## src/rtl/alu_operand_arbiter.sv

```systemverilog
// Round-robin packet arbiter for the shared operand mux. It grants one requester per whole packet.
// There is a 1-cycle arbitration bubble per packet and 1-cycle data latency. Readies depend only on registered state, y_ready and rst.
module alu_operand_arbiter #(
  parameter int WIDTH = 8
) (
  input  logic             clk,
  input  logic             rst,
  input  logic             g_valid,
  input  logic [WIDTH-1:0] g_data,
  input  logic             g_last,
  output logic             g_ready,
  input  logic             h_valid,
  input  logic [WIDTH-1:0] h_data,
  input  logic             h_last,
  output logic             h_ready,
  output logic             Op,
  output logic             y_valid,
  output logic [WIDTH-1:0] y_data,
  output logic             y_last,
  input  logic             y_ready
);

  typedef enum logic {IDLE = 1'b0, OWN = 1'b1} state_t;

  state_t           state_q, state_d;
  logic             owner_q, owner_d;
  logic             prio_q, prio_d;
  logic             y_valid_q, y_valid_d;
  logic             y_last_q, y_last_d;
  logic [WIDTH-1:0] y_data_q, y_data_d;

  logic             out_free;
  logic             own_ready;
  logic             own_valid;
  logic             own_last;
  logic [WIDTH-1:0] own_data;
  logic             xfer;
  logic             winner;

  // Ready never looks at any valid input, so the requesters see no combinational loop.
  always_comb begin
    out_free  = !y_valid_q || y_ready;
    own_ready = (state_q == OWN) && out_free && !rst;
    own_valid = owner_q ? h_valid : g_valid;
    own_data  = owner_q ? h_data  : g_data;
    own_last  = owner_q ? h_last  : g_last;
    xfer      = own_valid && own_ready;
    winner    = (g_valid && h_valid) ? prio_q : h_valid;
  end

  assign g_ready = own_ready && !owner_q;
  assign h_ready = own_ready &&  owner_q;

  always_comb begin
    state_d   = state_q;
    owner_d   = owner_q;
    prio_d    = prio_q;
    y_valid_d = y_valid_q;
    y_data_d  = y_data_q;
    y_last_d  = y_last_q;

    if (y_valid_q && y_ready) begin
      y_valid_d = 1'b0;
    end

    if (state_q == IDLE) begin
      if (g_valid || h_valid) begin
        owner_d = winner;
        state_d = OWN;
      end
    end else if (xfer) begin
      y_valid_d = 1'b1;
      y_data_d  = own_data;
      y_last_d  = own_last;
      if (own_last) begin
        state_d = IDLE;
        prio_d  = ~owner_q;
      end
    end
  end

  always_ff @(posedge clk) begin
    if (rst) begin
      state_q   <= IDLE;
      owner_q   <= 1'b0;
      prio_q    <= 1'b0;
      y_valid_q <= 1'b0;
      y_data_q  <= '0;
      y_last_q  <= 1'b0;
    end else begin
      state_q   <= state_d;
      owner_q   <= owner_d;
      prio_q    <= prio_d;
      y_valid_q <= y_valid_d;
      y_data_q  <= y_data_d;
      y_last_q  <= y_last_d;
    end
  end

  assign Op      = owner_q;
  assign y_valid = y_valid_q;
  assign y_data  = y_data_q;
  assign y_last  = y_last_q;

endmodule

```

## config.mk

```make
export PLATFORM = ihp-sg13g2
export DESIGN_NAME = alu_operand_arbiter
export DESIGN_NICKNAME = d
export VERILOG_FILES = /design/src/rtl/alu_operand_arbiter.sv
export SDC_FILE = /design/constraint.sdc
export NUM_CORES = 1
export LEC_CHECK = 0
export ABC_AREA = 1
export ABC_CLOCK_PERIOD_IN_PS = 2300
export BUFFER_PORTS_ARGS = -buffer_cell sg13g2_buf_4
export CELL_PAD_IN_SITES_DETAIL_PLACEMENT = 1
export CELL_PAD_IN_SITES_GLOBAL_PLACEMENT = 1
export CORE_AREA = 18 18 81 84
export CTS_BUF_LIST = sg13g2_buf_16
export CTS_CLUSTER_DIAMETER = 60
export DETAILED_ROUTE_END_ITERATION = 12
export DIE_AREA = 0 0 99 102
export PLACE_DENSITY_LB_ADDON = 0.08
export SETUP_SLACK_MARGIN = 0.3
export SLEW_MARGIN = 5
export SYNTH_ARGS = -nofsm -noshare
export SYNTH_HDL_FRONTEND = slang
export SYNTH_SLANG_ARGS = --single-unit
```

## constraint.sdc

```tcl
create_clock -name clk -period 2.3 [get_ports clk]
set_clock_uncertainty 0.1 [all_clocks]
set_input_delay 0.46 -clock clk [delete_from_list [all_inputs] [get_ports clk]]
set_output_delay 0.46 -clock clk [all_outputs]
set_load 0.1 [all_outputs]
```

Yosys cells after proc, flatten, opt, wreduce, memory -nomap -nowiden. Index checks and enable logic that the tools add are counted.

$add $sub $neg: 0. $mul: 0. Divide/modulo/power cells: 0. Magnitude comparators: 0. Eq/ne operators: 0. Shifts and indexed selects: 0. Multiplexer cells: 11. Bitwise gates (word level): 2. Reduce and logical (&&, ||, !) cells: 15.

Operators by type and width (count): $mux W1 (10); $mux W8 (1); $logic_and A1 B1 Y1 (7); $reduce_and A2 Y1 (2); $logic_not A1 Y1 (3); $reduce_and A3 Y1 (1); $logic_or A1 B1 Y1 (2); $not A1 Y1 (2).

Register bits after elaboration: 13. Bits in latches: 0. RAM bits: 0. Bits in read-only memories: 0. Input bits: 23. Output and inout port bits: 13. Word-level logic and storage cells: 34. Memories: 0.

Longest topological paths before layout. Gate-level depths: netlist (run 1).

Depth after elaboration: 7. Depth in mapped cells: 9. Gate-level depth less buffers: 8.

Worst setup path before layout (run 1). No wires, ideal clock.

Path type: register to output. Start point: register owner_q (netlist: Op). End point: output port g_ready. Arrival time: 1337 ps. Required time: 1740 ps. Slack: 403 ps. Stages on the path, launching flop included: 4. Path through: dfrbpq_1 > buf_2 > buf_2 > nor2_1.

Word-level cells in the longest chain between the ends: 2.

Ends and longest elaborated chain: start, declared (RTL line 26) `logic owner_q, owner_d;`; start signal, assigned (RTL line 92) `owner_q <= owner_d;`; $logic_not A1 Y1 (RTL line 51) `assign g_ready = own_ready && !owner_q;`; $logic_and A1 B1 Y1 (RTL line 51); end, declared (RTL line 11) `output logic g_ready,`.

Every way passes these cells.

Worst setup path in the final report (run 1).
Start point: input port rst. End point: output port h_ready.

Word-level cells in the longest chain between the ends: 3.

Ends and longest elaborated chain: start, declared (RTL line 7) `input logic rst,`; $logic_not A1 Y1 (RTL line 43) `own_ready = (state_q == OWN) && out_free && !rst;`; $logic_and A1 B1 Y1 (RTL line 43); $logic_and A1 B1 Y1 (RTL line 52) `assign h_ready = own_ready && owner_q;`; end, declared (RTL line 15) `output logic h_ready,`.

Every way passes these cells.

==> results_tabular.tex, run 1 <==
\begin{tabular}{lr}
\hline
Metric & Value \\
\hline
\multicolumn{2}{l}{\textbf{Routing}} \\
Post-route antenna net violation count & 0 \\
Top Metal Used & Metal4 \\
Metal2 wire length & 1769 µm \\
Routed wire per std cell & 21.80 µm \\
Metal3 wire length & 1372 µm \\
Pre-Repair DR Iteration Count & 4 \\
DRC viols & 0 \\
Detailed router's first-iteration violation count & 42 \\
Vias per cell & between 4 and 5 \\
Number of vias in the routed layout & 713 \\
Metal4 wire length & approximately 41 µm \\
Total wirelength of the detailed-routed design & 3183 µm \\
\multicolumn{2}{l}{\textbf{Clock network}} \\
Number of buffers created by CTS & 3 \\
Clock transition at path regs & 0.02 ns \\
Insertion delay to the later sink of the worst-skew pair & 0.12 ns \\
Total setup buffers inserted after CTS & 0 \\
Clock tree from TritonCTS & done \\
Maximum clock insertion buffer count & 2 \\
Clock sink count & 13 \\
\# hold bufs at CTS & 0 \\
Total of cells resized after clock tree synthesis & 0 \\
Cell chosen for the clock root & sg13g2\_buf\_16 \\
H-tree depth & 1 \\
\multicolumn{2}{l}{\textbf{Outcome}} \\
Outcome & finished clean \\
\multicolumn{2}{l}{\textbf{Synthesis}} \\
Main combinational cell family by area after synthesis & simple AND/OR/NAND/NOR gates \\
Number of instances in the synthesized netlist & 94 \\
Number of flip-flops and latches in the synthesized netlist & 13 \\
Mean Syn Cell Area & 14.28 µm² \\
Portion of netlist area occupied by mux cells & 0\% \\
Xor/xnor cell area share of the yosys netlist & 0\% \\
Area of the mapped netlist & 1343 µm² \\
Biggest area contributors in the synthesized netlist & sg13g2\_dfrbpq\_1 47\%, sg13g2\_nor2b\_1 12\%, sg13g2\_a21oi\_1 6.8\%, sg13g2\_nor3\_1 6.8\%, sg13g2\_nor2\_1 6.5\% \\
Distinct cell type count of the synthesized netlist & 19 \\
Library cell occupying the most area in the post-synthesis netlist & sg13g2\_dfrbpq\_1 \\
Fraction of post-synthesis cell area in the top cell type by area & 47.43\% \\
Area fraction in compound gates after synthesis & 8.916\% \\
Total of warnings raised by yosys & 1 \\
Seq/Total Area, Yosys & 47.43\% \\
Post-synthesis share of cell area spent on and, or, nand and nor gates & approximately 34\% \\
\multicolumn{2}{l}{\textbf{GRT}} \\
First-pass GRT wire length & 5227 µm \\
Largest net degree at the start of global routing & 9 \\
Total GRT Usage & under 10\% \\
Number of antenna violations at the first check in global routing & 0 \\
Leftover overflow at the end of global routing & 0 \\
Number of global-route vias before repair & 794 \\
\multicolumn{2}{l}{\textbf{STA}} \\
Part of the cycle the worst path needs & between 60\% and 70\% \\
Total count of max-transition violations in the final report & 0 \\
Final setup vio count & 0 \\
Total negative slack & 0 ns \\
Worst slew pin tran & 0.1563 ns \\
Slew headroom & 93.77\% \\
Unrepaired setup endpoints after global routing & false \\
Achievable frequency & between 0.6 and 0.7 GHz \\
Pins over their fanout limit & 0 \\
Hold Vio Cnt, Final & 0 \\
Crit path time final & 1.575 ns \\
\multicolumn{2}{l}{\textbf{Die}} \\
Overall die area & a little over 10000 µm² \\
Row cnt & 17 \\
\# Taps & 0 \\
Number of top-level pins & 36 \\
Starting Density & 33.48\% \\
Die Height & 102 µm \\
Width of the die & 99 µm \\
Total core area & 4010 µm² \\
\multicolumn{2}{l}{\textbf{Placement}} \\
Half-perimeter wire length after placement & $\sim$2700 µm \\
Gp weighted congestion & 0.5239 \\
Number of buffers added on ports & 35 \\
Placed Area & 1918 µm² \\
\multicolumn{2}{l}{\textbf{Layout}} \\
Most common cell after layout, fill and taps aside & sg13g2\_buf\_4 \\
Share of cells above drive strength 1 & 30.14\% \\
Post-route standard cell area excluding fillers & 2059 µm² \\
Nets & 170 \\
Commonest cells after routing, fill and taps aside & 35 x sg13g2\_buf\_4, 18 x sg13g2\_nor2b\_1, 13 x sg13g2\_dfrbpq\_1, 13 x sg13g2\_tiehi, 12 x sg13g2\_nor2\_1 \\
Number of inserted diodes & 0 \\
Relative area change from synthesis to final layout & 53.38\% \\
\multicolumn{2}{l}{\textbf{Critical path}} \\
CP Data Required Time & about 1.7 ns \\
CP max FO & 8 \\
Startpoint types & input pin \\
Start-to-end type of the worst setup path & in2out \\
Worst endpoint data arrival time & 1.02 ns \\
Endpoint class of the critical path & output pin \\
\multicolumn{2}{l}{\textbf{Pwr}} \\
IR Drop Worst-Case VDD & around 2.6 mV \\
Leakage power summed over all cells & 124.8 nW \\
Power density normalized to cell area & approximately 340 nW/µm² \\
\multicolumn{2}{l}{\textbf{Job}} \\
Max-capacitance violation count & 0 \\
\multicolumn{2}{l}{\textbf{Min path}} \\
Hold crit path type & reg2reg \\
\hline
\end{tabular}
[cells in the mapped netlist]
library cell     number
sg13g2_nand2b_1       1
sg13g2_buf_8          1
sg13g2_nor2b_1       18
sg13g2_a21oi_1       10
sg13g2_o21ai_1        2
sg13g2_inv_1          8
sg13g2_dfrbpq_1      13
sg13g2_nor2_2         2
sg13g2_nand2_1        4
sg13g2_inv_4          1
sg13g2_tiehi          1
sg13g2_nor2_1        12
sg13g2_buf_4          1
sg13g2_nand2_2        3
sg13g2_nand3_1        3
sg13g2_buf_2          2
sg13g2_nor3_1        10
sg13g2_buf_1          1
sg13g2_a22oi_1        1
[final cells by class]
class / instances / area (µm²)
fillers: 284 / 1950
flip-flops and latches: 13 / 636.9
multi-input cells: 66 / 580.6
repair buffers: 41 / 551.6
clock buffers: 3 / 136.1
tie cells: 13 / 94.35
inverters: 9 / 54.43
clock inverters: 1 / 5.443
[where the power goes]
| group | total (W) | internal [W] | switching, W |
|---|---|---|---|
| clock | 0.000258 | 0.000191 | 0.0000662 |
| combinational | 0.000121 | 0.0000486 | 0.0000724 |
| sequential | 0.000327 | 0.000322 | 0.00000480 |
[sequential cells by signal (all words and copies together), names as in the netlist]
| register | count |
|---|---|
| Op | 1 |
| prio_q | 1 |
| state_q | 1 |
| y_data | 8 |
| y_last | 1 |
| y_valid | 1 |
[final timing paths]
| check | from | endpoint | slack (ns) | cells after the start |
|---|---|---|---|---|
| max | rst | h_ready | 0.72 | 7 |
| min | y_last | y_last | 0.22 | 2 |
| min reg2reg | y_last | y_last | 0.22 | 2 |
| max reg2reg | y_valid | y_data[3] | 1.08 | 9 |
[stage by stage]
| step | worst slack (ns) | std cells | hold slack [ns] | utilization [%] | power [W] |
|---|---|---|---|---|---|
| 3_3_place_gp | 0.7629 | 142 | 0.2026 | 47.83 | 0.0004488 |
| 4_1_cts | 0.7172 | 146 | 0.2155 | 51.36 | 0.0007112 |
| 2_1_floorplan | 0.4031 | 106 | 0.2298 | - | 0.0004077 |
| 5_1_grt | 0.6548 | 146 | 0.2322 | 51.36 | 0.0007303 |
| 3_5_place_dp | 0.7330 | 142 | 0.2073 | 47.83 | 0.0004510 |
| 6_report | 0.7246 | 146 | 0.2153 | 51.36 | 0.0007057 |
[metal layers]
metal / GRT usage (%) / up-vias
Metal1: - / 402
Metal2: 11.89 / 303
Metal3: 7.507 / 8
Metal4: 0 / 0
Metal5: 0 / -
[cell families (layout without fill, tap and decap cells)]
group	after synthesis	count (layout)
AND/OR/NAND/NOR	53	53
buffers and inverters	14	54
AO/OA/AOI/OAI	13	13
flip-flops	13	13
other	1	13
[worst max-delay path: stages]
cell	delay (ns)
sg13g2_buf_4	0.08
sg13g2_inv_4	0.03
sg13g2_nand2_2	0.05
sg13g2_nor2_2	0.09
sg13g2_inv_1	0.06
sg13g2_nor2_1	0.07
sg13g2_buf_4	0.18
No activity file was read; power rests on OpenSTA's default activity.
==> run 2: changes to the inputs <==
--- a/config.mk
+++ b/config.mk
@@ -6,15 +6,14 @@
 export NUM_CORES = 1
 export LEC_CHECK = 0
 export ABC_AREA = 1
-export ABC_CLOCK_PERIOD_IN_PS = 2300
+export ABC_CLOCK_PERIOD_IN_PS = 1400
 export BUFFER_PORTS_ARGS = -buffer_cell sg13g2_buf_4
 export CELL_PAD_IN_SITES_DETAIL_PLACEMENT = 1
 export CELL_PAD_IN_SITES_GLOBAL_PLACEMENT = 1
-export CORE_AREA = 18 18 81 84
+export CORE_UTILIZATION = 32
 export CTS_BUF_LIST = sg13g2_buf_16
 export CTS_CLUSTER_DIAMETER = 60
 export DETAILED_ROUTE_END_ITERATION = 12
-export DIE_AREA = 0 0 99 102
 export PLACE_DENSITY_LB_ADDON = 0.08
 export SETUP_SLACK_MARGIN = 0.3
 export SLEW_MARGIN = 5
==> constraint.sdc (replaced) <==
create_clock -name clk -period 1.4 [get_ports clk]
set_clock_uncertainty 0.1 [all_clocks]
set_input_delay 0.28 -clock clk [delete_from_list [all_inputs] [get_ports clk]]
set_output_delay 0.28 -clock clk [all_outputs]
set_load 0.1 [all_outputs]
==> run 2 against run 1 <==
  * Power is 72% higher
  * Wire length is 22% higher
  * Critical path depth grew 3
  * Clock power is 66% higher
  * Die area is 1.4% lower
  * Non-clock buffer count rose by 7
  * Sequential power is 66% higher
  * Count of clock-buffer cells in the layout unchanged
  * Global-route usage is 0.43 points higher
  * Design area up 14%
  * Flip-flop and latch count unchanged
  * Critical path type is now in2reg
  * Critical endpoint is now prio_q
  * Largest cell class is now non-clock buffers
  * Highest routed layer unchanged
==> results_tabular.tex, run 2 (same netlist as run 1, synthesis figures left out) <==
\begin{tabular}{lr}
\hline
Metric & Value \\
\hline
\multicolumn{2}{l}{\textbf{Outcome}} \\
Outcome & finished clean (unchanged) \\
\multicolumn{2}{l}{\textbf{Layout}} \\
Relative area change from synthesis to final layout & 74.86\% (was 53.38\%) \\
Area taken by flip-flops and latches & 642.3 µm² (was 636.9 µm²) \\
Combined area of the multi-input logic cells & 678.6 µm² (was 580.6 µm²) \\
Final Core Density & 60.35\% (was 51.36\%) \\
Nets & 177 (was 170) \\
Commonest cells after routing, fill and taps aside & 31 x sg13g2\_buf\_4, 13 x sg13g2\_tiehi, 11 x sg13g2\_nor2b\_1 (was 35 x sg13g2\_buf\_4, 18 x sg13g2\_nor2b\_1, 13 x sg13g2\_dfrbpq\_1, 13 x sg13g2\_tiehi, 12 x sg13g2\_nor2\_1) \\
Number of flip-flops in the largest register & 8 (unchanged) \\
Most common cell after layout, fill and taps aside & sg13g2\_buf\_4 (unchanged) \\
Number of inserted diodes & 0 (unchanged) \\
Fillers & 262 (was 284) \\
Post-route standard cell area excluding fillers & 2348 µm² (was 2059 µm²) \\
Share of cells above drive strength 1 & 49.02\% (was 30.14\%) \\
\multicolumn{2}{l}{\textbf{Routing}} \\
Number of vias in the routed layout & 750 (was 713) \\
Detailed router's first-iteration violation count & 37 (was 42) \\
Pre-Repair DR Iteration Count & 4 (unchanged) \\
Routed wire per std cell & 25.35 µm (was 21.80 µm) \\
Metal3 wire length & 1434 µm (was 1372 µm) \\
Vias per cell & 4.902 (was 4.884) \\
Metal2 wire length & 2407 µm (was 1769 µm) \\
Post-route antenna net violation count & 0 (unchanged) \\
Total wirelength of the detailed-routed design & 3878 µm (was 3183 µm) \\
Top Metal Used & Metal4 (unchanged) \\
Metal4 wire length & 36 µm (was 41 µm) \\
DRC viols & 0 (unchanged) \\
\multicolumn{2}{l}{\textbf{GRT}} \\
Number of global-route vias before repair & 823 (was 794) \\
Leftover overflow at the end of global routing & 0 (unchanged) \\
Total GRT Usage & 5.172\% (was 4.746\%) \\
First-pass GRT wire length & 5479 µm (was 5227 µm) \\
Number of antenna violations at the first check in global routing & 0 (unchanged) \\
Largest net degree at the start of global routing & 9 (unchanged) \\
\multicolumn{2}{l}{\textbf{STA}} \\
Part of the cycle the worst path needs & $\sim$83\% \\
Pins over their fanout limit & 0 (unchanged) \\
Slew headroom & 90.44\% (was 93.77\%) \\
Unrepaired setup endpoints after global routing & true (was false) \\
Achievable frequency & 0.8622 GHz \\
Crit path time final & 1.160 ns \\
Total count of max-transition violations in the final report & 0 (unchanged) \\
Total negative slack & 0 ns (unchanged) \\
Hold Vio Cnt, Final & 0 (unchanged) \\
Worst slew pin tran & 0.2397 ns (was 0.1563 ns) \\
Final setup vio count & 0 (unchanged) \\
\multicolumn{2}{l}{\textbf{Clock network}} \\
Clock transition at path regs & 0.02 ns (about the same) \\
Insertion delay to the later sink of the worst-skew pair & 0.12 ns (about the same) \\
Cell chosen for the clock root & sg13g2\_buf\_16 (unchanged) \\
Clock sink count & 13 (unchanged) \\
Number of buffers created by CTS & 3 (unchanged) \\
\# hold bufs at CTS & 0 (unchanged) \\
Clock tree from TritonCTS & done (unchanged) \\
Maximum clock insertion buffer count & 2 (unchanged) \\
H-tree depth & 1 (unchanged) \\
\multicolumn{2}{l}{\textbf{Critical path}} \\
CP Data Required Time & 1.30 ns (was 1.74 ns) \\
Worst reg2reg path startpoint & state\_q (was y\_valid) \\
Worst endpoint data arrival time & 1.06 ns (was 1.02 ns) \\
Start-to-end type of the worst setup path & in2reg (was in2out) \\
R2r endpoint & prio\_q (was y\_data[3]) \\
Slack of the worst reg-to-reg path & 0.26 ns (was 1.08 ns) \\
Number of cells on the worst reg-to-reg path & 8 (was 9) \\
Endpoint class of the critical path & flip-flop (was output pin) \\
Startpoint types & input pin (unchanged) \\
CP max FO & 3 (was 8) \\
\multicolumn{2}{l}{\textbf{Job}} \\
Max-capacitance violation count & 0 (unchanged) \\
\multicolumn{2}{l}{\textbf{Placement}} \\
Placed Area & 1934 µm² (was 1918 µm²) \\
Half-perimeter wire length after placement & 2818 µm (was 2689 µm) \\
Gp weighted congestion & 0.4899 (was 0.5239) \\
Number of buffers added on ports & 35 (unchanged) \\
\multicolumn{2}{l}{\textbf{Min path}} \\
Startpoint of the tightest hold check path & y\_data[7] (was y\_last) \\
Worst-case hold path end point & y\_data[7] (was y\_last) \\
Hold crit path type & reg2reg (unchanged) \\
WHS Path Cells & 2 (unchanged) \\
\multicolumn{2}{l}{\textbf{Pwr}} \\
Leakage power summed over all cells & 103.9 nW (was 124.8 nW) \\
Sum of internal, switching and leakage power & 0.001212 W (was 0.0007057 W) \\
IR Drop Worst-Case VDD & 2.679 mV (was 2.626 mV) \\
Power density normalized to cell area & 516.2 nW/µm² (was 342.7 nW/µm²) \\
\multicolumn{2}{l}{\textbf{Die}} \\
Die Height & 99.78 µm (was 102 µm) \\
Row cnt & 16 (was 17) \\
Width of the die & 99.78 µm (was 99 µm) \\
Total core area & 3890 µm² (was 4010 µm²) \\
Overall die area & 9955 µm² (was 10100 µm²) \\
\# Taps & 0 (unchanged) \\
Starting Density & 34.51\% (was 33.48\%) \\
Number of top-level pins & 36 (unchanged) \\
\hline
\end{tabular}
## run 2: per-stage QoR
step,cells,worst slack [ns],hold WS [ns]
6_report,153,0.2402,0.2096
5_1_grt,153,0.1618,0.2347
4_1_cts,149,0.2781,0.2118
3_5_place_dp,142,0.05578,0.2007
3_3_place_gp,142,0.1705,0.1987
2_1_floorplan,106,0.1812,0.2298
## run 2: area by class of cell
| class | count | share of cell area [%] |
|---|---|---|
| clock inverter | 1 | 0.2318 |
| timing repair buffer | 48 | 30.68 |
| clock buffer | 3 | 5.796 |
| tie | 13 | 4.019 |
| sequential | 13 | 27.36 |
| inverter | 9 | 3.014 |
| multi-input combinational | 66 | 28.90 |
## run 2: what timing repair did
item	CTS	global route
hold endpoints to repair	0	0
setup buffers	3	4
endpoints found under the setup margin	10	12
gates resized for setup	10	26
pin swaps	5	11
## run 2: worst max-delay path by stage
stage	slack [ns]	end	from	cells after the start
floorplan	0.18	g_ready	Op	3
global placement	0.17	y_data[6]	rst	9
detailed placement	0.06	y_data[6]	rst	9
CTS	0.28	g_ready	rst	7
global route	0.16	prio_q	rst	10
finish	0.24	prio_q	rst	10
## run 2: critical path, cell delays in order
cell and delay (ns):
sg13g2_buf_16 0.06, sg13g2_inv_8 0.02, sg13g2_nand2_2 0.04, sg13g2_nor2_2 0.10, sg13g2_nand3_1 0.15, sg13g2_nand2_2 0.10
sg13g2_buf_2 0.11, sg13g2_nand2_2 0.05, sg13g2_nand2_1 0.04, sg13g2_nor2b_1 0.10
## run 2: where the power goes
part / switching (W) / total, W / internal (W)
sequential: 0.0000102 / 0.000542 / 0.000531
clock: 0.000115 / 0.000429 / 0.000314
combinational: 0.000134 / 0.000241 / 0.000107
## run 2: per-layer routing
layer,up-vias,track usage [%]
Metal1,413,-
Metal2,327,14.22
Metal3,10,7.343
Metal4,0,0
Metal5,-,0
==> run 3: changes to the inputs <==
--- a/config.mk
+++ b/config.mk
@@ -5,8 +5,8 @@
 export SDC_FILE = /design/constraint.sdc
 export NUM_CORES = 1
 export LEC_CHECK = 0
-export ABC_AREA = 1
-export ABC_CLOCK_PERIOD_IN_PS = 1400
+export ABC_AREA = 0
+export ABC_CLOCK_PERIOD_IN_PS = 960
 export BUFFER_PORTS_ARGS = -buffer_cell sg13g2_buf_4
 export CELL_PAD_IN_SITES_DETAIL_PLACEMENT = 1
 export CELL_PAD_IN_SITES_GLOBAL_PLACEMENT = 1
==> constraint.sdc (replaced) <==
create_clock -name clk -period 0.96 [get_ports clk]
set_clock_uncertainty 0.1 [all_clocks]
set_input_delay 0.192 -clock clk [delete_from_list [all_inputs] [get_ports clk]]
set_output_delay 0.192 -clock clk [all_outputs]
set_load 0.1 [all_outputs]
==> run 3 against run 2 <==
  * The run now ends with negative setup slack unresolved
  * First-iteration DRC count grew 30%
  * Combinational power grew 56%
  * Wire length grew 2.1%
  * Via count shrank 3.9%
  * Clock power grew 45%
  * Design area grew 8.5%
  * Power grew 48%
  * Sequential power grew 47%
  * Flip-flop and latch count is the same
  * Critical path depth shrank 6
  * Synthesized cell count shrank 21%
  * Critical endpoint unchanged
==> results_tabular.tex, run 3 <==
\begin{tabular}{lr}
\hline
Metric & Value \\
\hline
\multicolumn{2}{l}{\textbf{Die}} \\
Row cnt & 16 (unchanged) \\
Die Height & 97.60 µm (was 99.78 µm) \\
Number of top-level pins & 36 (unchanged) \\
Width of the die & 97.60 µm (was 99.78 µm) \\
Overall die area & 9525 µm² (was 9955 µm²) \\
Starting Density & 33.48\% (was 34.51\%) \\
Total core area & 3745 µm² (was 3890 µm²) \\
\# Taps & 0 (unchanged) \\
\multicolumn{2}{l}{\textbf{Clock network}} \\
Maximum clock insertion buffer count & 2 (unchanged) \\
Clock tree from TritonCTS & done (unchanged) \\
Number of buffers created by CTS & 3 (unchanged) \\
Cell chosen for the clock root & sg13g2\_buf\_16 (unchanged) \\
Insertion delay to the later sink of the worst-skew pair & 0.12 ns (about the same) \\
\# hold bufs at CTS & 0 (unchanged) \\
Clock sink count & 13 (unchanged) \\
H-tree depth & 1 (unchanged) \\
Clock transition at path regs & 0.02 ns (about the same) \\
\multicolumn{2}{l}{\textbf{Synthesis}} \\
Mean Syn Cell Area & 16.94 µm² (was 14.28 µm²) \\
Most common cell in the netlist & sg13g2\_nor2\_1 (was sg13g2\_nor2b\_1) \\
Number of instances in the synthesized netlist & 74 (was 94) \\
Area of the mapped netlist & 1254 µm² (was 1343 µm²) \\
Seq/Total Area, Yosys & 50.80\% (was 47.43\%) \\
Total of warnings raised by yosys & 1 (unchanged) \\
Number of flip-flops and latches in the synthesized netlist & 13 (unchanged) \\
Distinct cell type count of the synthesized netlist & 19 (unchanged) \\
Fraction of post-synthesis cell area in the top cell type by area & 50.80\% (was 47.43\%) \\
Library cell occupying the most area in the post-synthesis netlist & sg13g2\_dfrbpq\_1 (unchanged) \\
Biggest area contributors in the synthesized netlist & sg13g2\_dfrbpq\_1 51\%, sg13g2\_mux2\_1 13\%, sg13g2\_nor2\_1 11\%, sg13g2\_nor3\_1 6.5\%, sg13g2\_and3\_1 2.0\% (was sg13g2\_dfrbpq\_1 47\%, sg13g2\_nor2b\_1 12\%, sg13g2\_a21oi\_1 6.8\%, sg13g2\_nor3\_1 6.8\%, sg13g2\_nor2\_1 6.5\%) \\
Commonest cells in the netlist & 19 x sg13g2\_nor2\_1, 13 x sg13g2\_dfrbpq\_1, 9 x sg13g2\_mux2\_1, 9 x sg13g2\_nor3\_1 (was 18 x sg13g2\_nor2b\_1, 13 x sg13g2\_dfrbpq\_1, 12 x sg13g2\_nor2\_1) \\
Most used flip-flop cell after synthesis & sg13g2\_dfrbpq\_1 (unchanged) \\
\multicolumn{2}{l}{\textbf{Min path}} \\
Hold crit path type & reg2reg (unchanged) \\
\multicolumn{2}{l}{\textbf{GRT}} \\
Total GRT Usage & 5.819\% (was 5.172\%) \\
Number of antenna violations at the first check in global routing & 0 (unchanged) \\
Number of global-route vias before repair & 847 (was 823) \\
Leftover overflow at the end of global routing & 0 (unchanged) \\
First-pass GRT wire length & 5810 µm (was 5479 µm) \\
Largest net degree at the start of global routing & 9 (unchanged) \\
\multicolumn{2}{l}{\textbf{Critical path}} \\
Worst reg2reg path startpoint & state\_q (unchanged) \\
Number of cells on the worst reg-to-reg path & 4 (was 8) \\
Worst endpoint data arrival time & 0.92 ns (was 1.06 ns) \\
R2r endpoint & prio\_q (unchanged) \\
Start-to-end type of the worst setup path & reg2reg (was in2reg) \\
Slack of the worst reg-to-reg path & -0.09 ns (was 0.26 ns) \\
CP max FO & 4 (was 3) \\
Startpoint types & flip-flop (was input pin) \\
CP Data Required Time & 0.83 ns (was 1.30 ns) \\
Endpoint class of the critical path & flip-flop (unchanged) \\
CP endpoint & prio\_q (unchanged) \\
Crit path launch & state\_q (was rst) \\
\multicolumn{2}{l}{\textbf{Placement}} \\
Half-perimeter wire length after placement & 2671 µm (was 2818 µm) \\
Cell count after placement & 129 (was 142) \\
Placed Area & 1969 µm² (was 1934 µm²) \\
Gp weighted congestion & 0.4779 (was 0.4899) \\
Number of buffers added on ports & 35 (unchanged) \\
\multicolumn{2}{l}{\textbf{STA}} \\
Hold Vio Cnt, Final & 0 (unchanged) \\
Slew headroom & 91.04\% (was 90.44\%) \\
Achievable frequency & 0.9536 GHz \\
Crit path time final & 1.049 ns \\
Final setup vio count & 13 (was 0) \\
Unrepaired setup endpoints after global routing & true (unchanged) \\
Final critical-path setup slack & -0.08868 ns (was 0.2402 ns) \\
Pins over their fanout limit & 0 (unchanged) \\
Part of the cycle the worst path needs & 109.2\% \\
Total count of max-transition violations in the final report & 0 (unchanged) \\
Smallest hold slack & 0.2279 ns (was 0.2096 ns) \\
Worst slew pin tran & 0.2247 ns (was 0.2397 ns) \\
\multicolumn{2}{l}{\textbf{Pwr}} \\
Leakage power summed over all cells & 94.45 nW (was 103.9 nW) \\
Clock network fraction of total power & 34.8\% (was 35.4\%) \\
Power share of the combinational group & 20.9\% (was 19.9\%) \\
Power density normalized to cell area & 705.1 nW/µm² (was 516.2 nW/µm²) \\
IR Drop Worst-Case VDD & 4.644 mV (was 2.679 mV) \\
Switching power total & 0.0003682 W (was 0.0002592 W) \\
Fraction of power spent switching nets & 20.50\% (was 21.39\%) \\
Internal power & 0.001428 W (was 0.0009526 W) \\
Sequential power share & 44.3\% (was 44.7\%) \\
\multicolumn{2}{l}{\textbf{Layout}} \\
Nets & 168 (was 177) \\
Share of cells above drive strength 1 & 52.08\% (was 49.02\%) \\
Commonest cells after routing, fill and taps aside & 24 x sg13g2\_buf\_4, 16 x sg13g2\_buf\_1, 13 x sg13g2\_tiehi (was 31 x sg13g2\_buf\_4, 13 x sg13g2\_tiehi, 11 x sg13g2\_nor2b\_1) \\
Most common cell after layout, fill and taps aside & sg13g2\_buf\_4 (unchanged) \\
Count of placed standard cells in the final layout, fillers left out & 144 (was 153) \\
Post-route standard cell area excluding fillers & 2547 µm² (was 2348 µm²) \\
Number of inserted diodes & 0 (unchanged) \\
Relative area change from synthesis to final layout & 103.2\% (was 74.86\%) \\
Number of flip-flops in the largest register & 8 (unchanged) \\
\multicolumn{2}{l}{\textbf{Routing}} \\
Detailed router's first-iteration violation count & 48 (was 37) \\
Number of vias in the routed layout & 721 (was 750) \\
Metal2 wire length & 2443 µm (was 2407 µm) \\
DRC viols & 0 (unchanged) \\
Total wirelength of the detailed-routed design & 3958 µm (was 3878 µm) \\
Post-route antenna net violation count & 0 (unchanged) \\
Pre-Repair DR Iteration Count & 4 (unchanged) \\
Vias per cell & 5.007 (was 4.902) \\
Routed wire per std cell & 27.49 µm (was 25.35 µm) \\
Metal3 wire length & 1423 µm (was 1434 µm) \\
Top Metal Used & Metal4 (unchanged) \\
Metal4 wire length & 91 µm (was 36 µm) \\
\multicolumn{2}{l}{\textbf{Job}} \\
Max-capacitance violation count & 0 (unchanged) \\
\multicolumn{2}{l}{\textbf{Outcome}} \\
Outcome & finished, violations left (was finished clean) \\
Violations in the final reports & negative setup slack \\
\hline
\end{tabular}
run 3: cell types whose count changed in the layout (fill, tap and decap cells not counted), sizes merged, moves of 2 or more:
cell,change
a21oi,-8
and2,+2
and3,+2
buf,+10
inv,-8
mux2,+9
nand2,-4
nand3,-2
nor2,+5
nor2b,-15
run 3: worst min-delay path by stage:
stage	startpoint	endpoint	slack, ns	cells past startpoint
floorplan	rst	y_data[5]	0.15	1
detailed placement	y_last	y_last	0.20	2
CTS	y_data[6]	y_data[6]	0.23	2
global placement	y_last	y_last	0.20	2
finish	y_data[6]	y_data[6]	0.23	2
global route	prio_q	prio_q	0.26	2
run 3: power groups by stage:
stage	logic [W]	registers [W]	clock network [W]
finish	0.000375	0.000796	0.000624
global route	0.000395	0.000798	0.000661
CTS	0.000361	0.000795	0.000630
detailed placement	0.000292	0.000793	0
global placement	0.000287	0.000793	0
floorplan	0.0000974	0.000873	0
run 3: kinds of logic (layout without fill, tap and decap cells):
kind of cell | Yosys count | count (layout) | share of synthesized area, %
AOI/OAI and AO/OA | 5 | 5 | 4.194
muxes | 9 | 9 | 13.02
buffers and inverters | 5 | 63 | 4.052
DFF | 13 | 13 | 50.80
other | 1 | 13 | 0.5789
and+or+nand+nor | 41 | 41 | 27.35
run 3: final cells by class:
cell class                 count  area (µm²)
fill                         208        1198
timing repair buffer          58        1020
sequential                    13       656.8
multi-input combinational     55       629.6
clock buffer                   3       136.1
tie                           13       94.35
clock inverter                 1       5.443
inverter                       1       5.443
run 3: metal layers:
layer / track usage, % / up-vias
Metal1: - / 389
Metal5: 0 / -
Metal4: 0 / 0
Metal2: 16.62 / 320
Metal3: 7.851 / 12
run 3: stage by stage:
stage | total power [W] | TNS [ns] | util, % | worst slack [ns]
after CTS | 0.001786 | -0.3493 | 66.62 | -0.04253
after detailed placement | 0.001084 | -0.6641 | 52.57 | -0.09958
final | 0.001796 | -0.5972 | 68.02 | -0.08868
after floorplan | 0.0009708 | -1.722 | - | -0.1839
after global placement | 0.001079 | -0.2357 | 52.57 | -0.03621
after global routing | 0.001854 | -1.326 | 68.02 | -0.1242
run 3: what timing repair did:
action / CTS / global route
pin swaps: 5 / 3
endpoints found under the setup margin: 26 / 26
resized for setup: 26 / 10
setup buffers: 11 / 0
run 3: critical path: stages, from the launching register on:
cell and delay [ns]:
sg13g2_dfrbpq_1 0.18, sg13g2_nor2b_2 0.16, sg13g2_and3_2 0.20, sg13g2_o21ai_1 0.10, sg13g2_a221oi_1 0.16
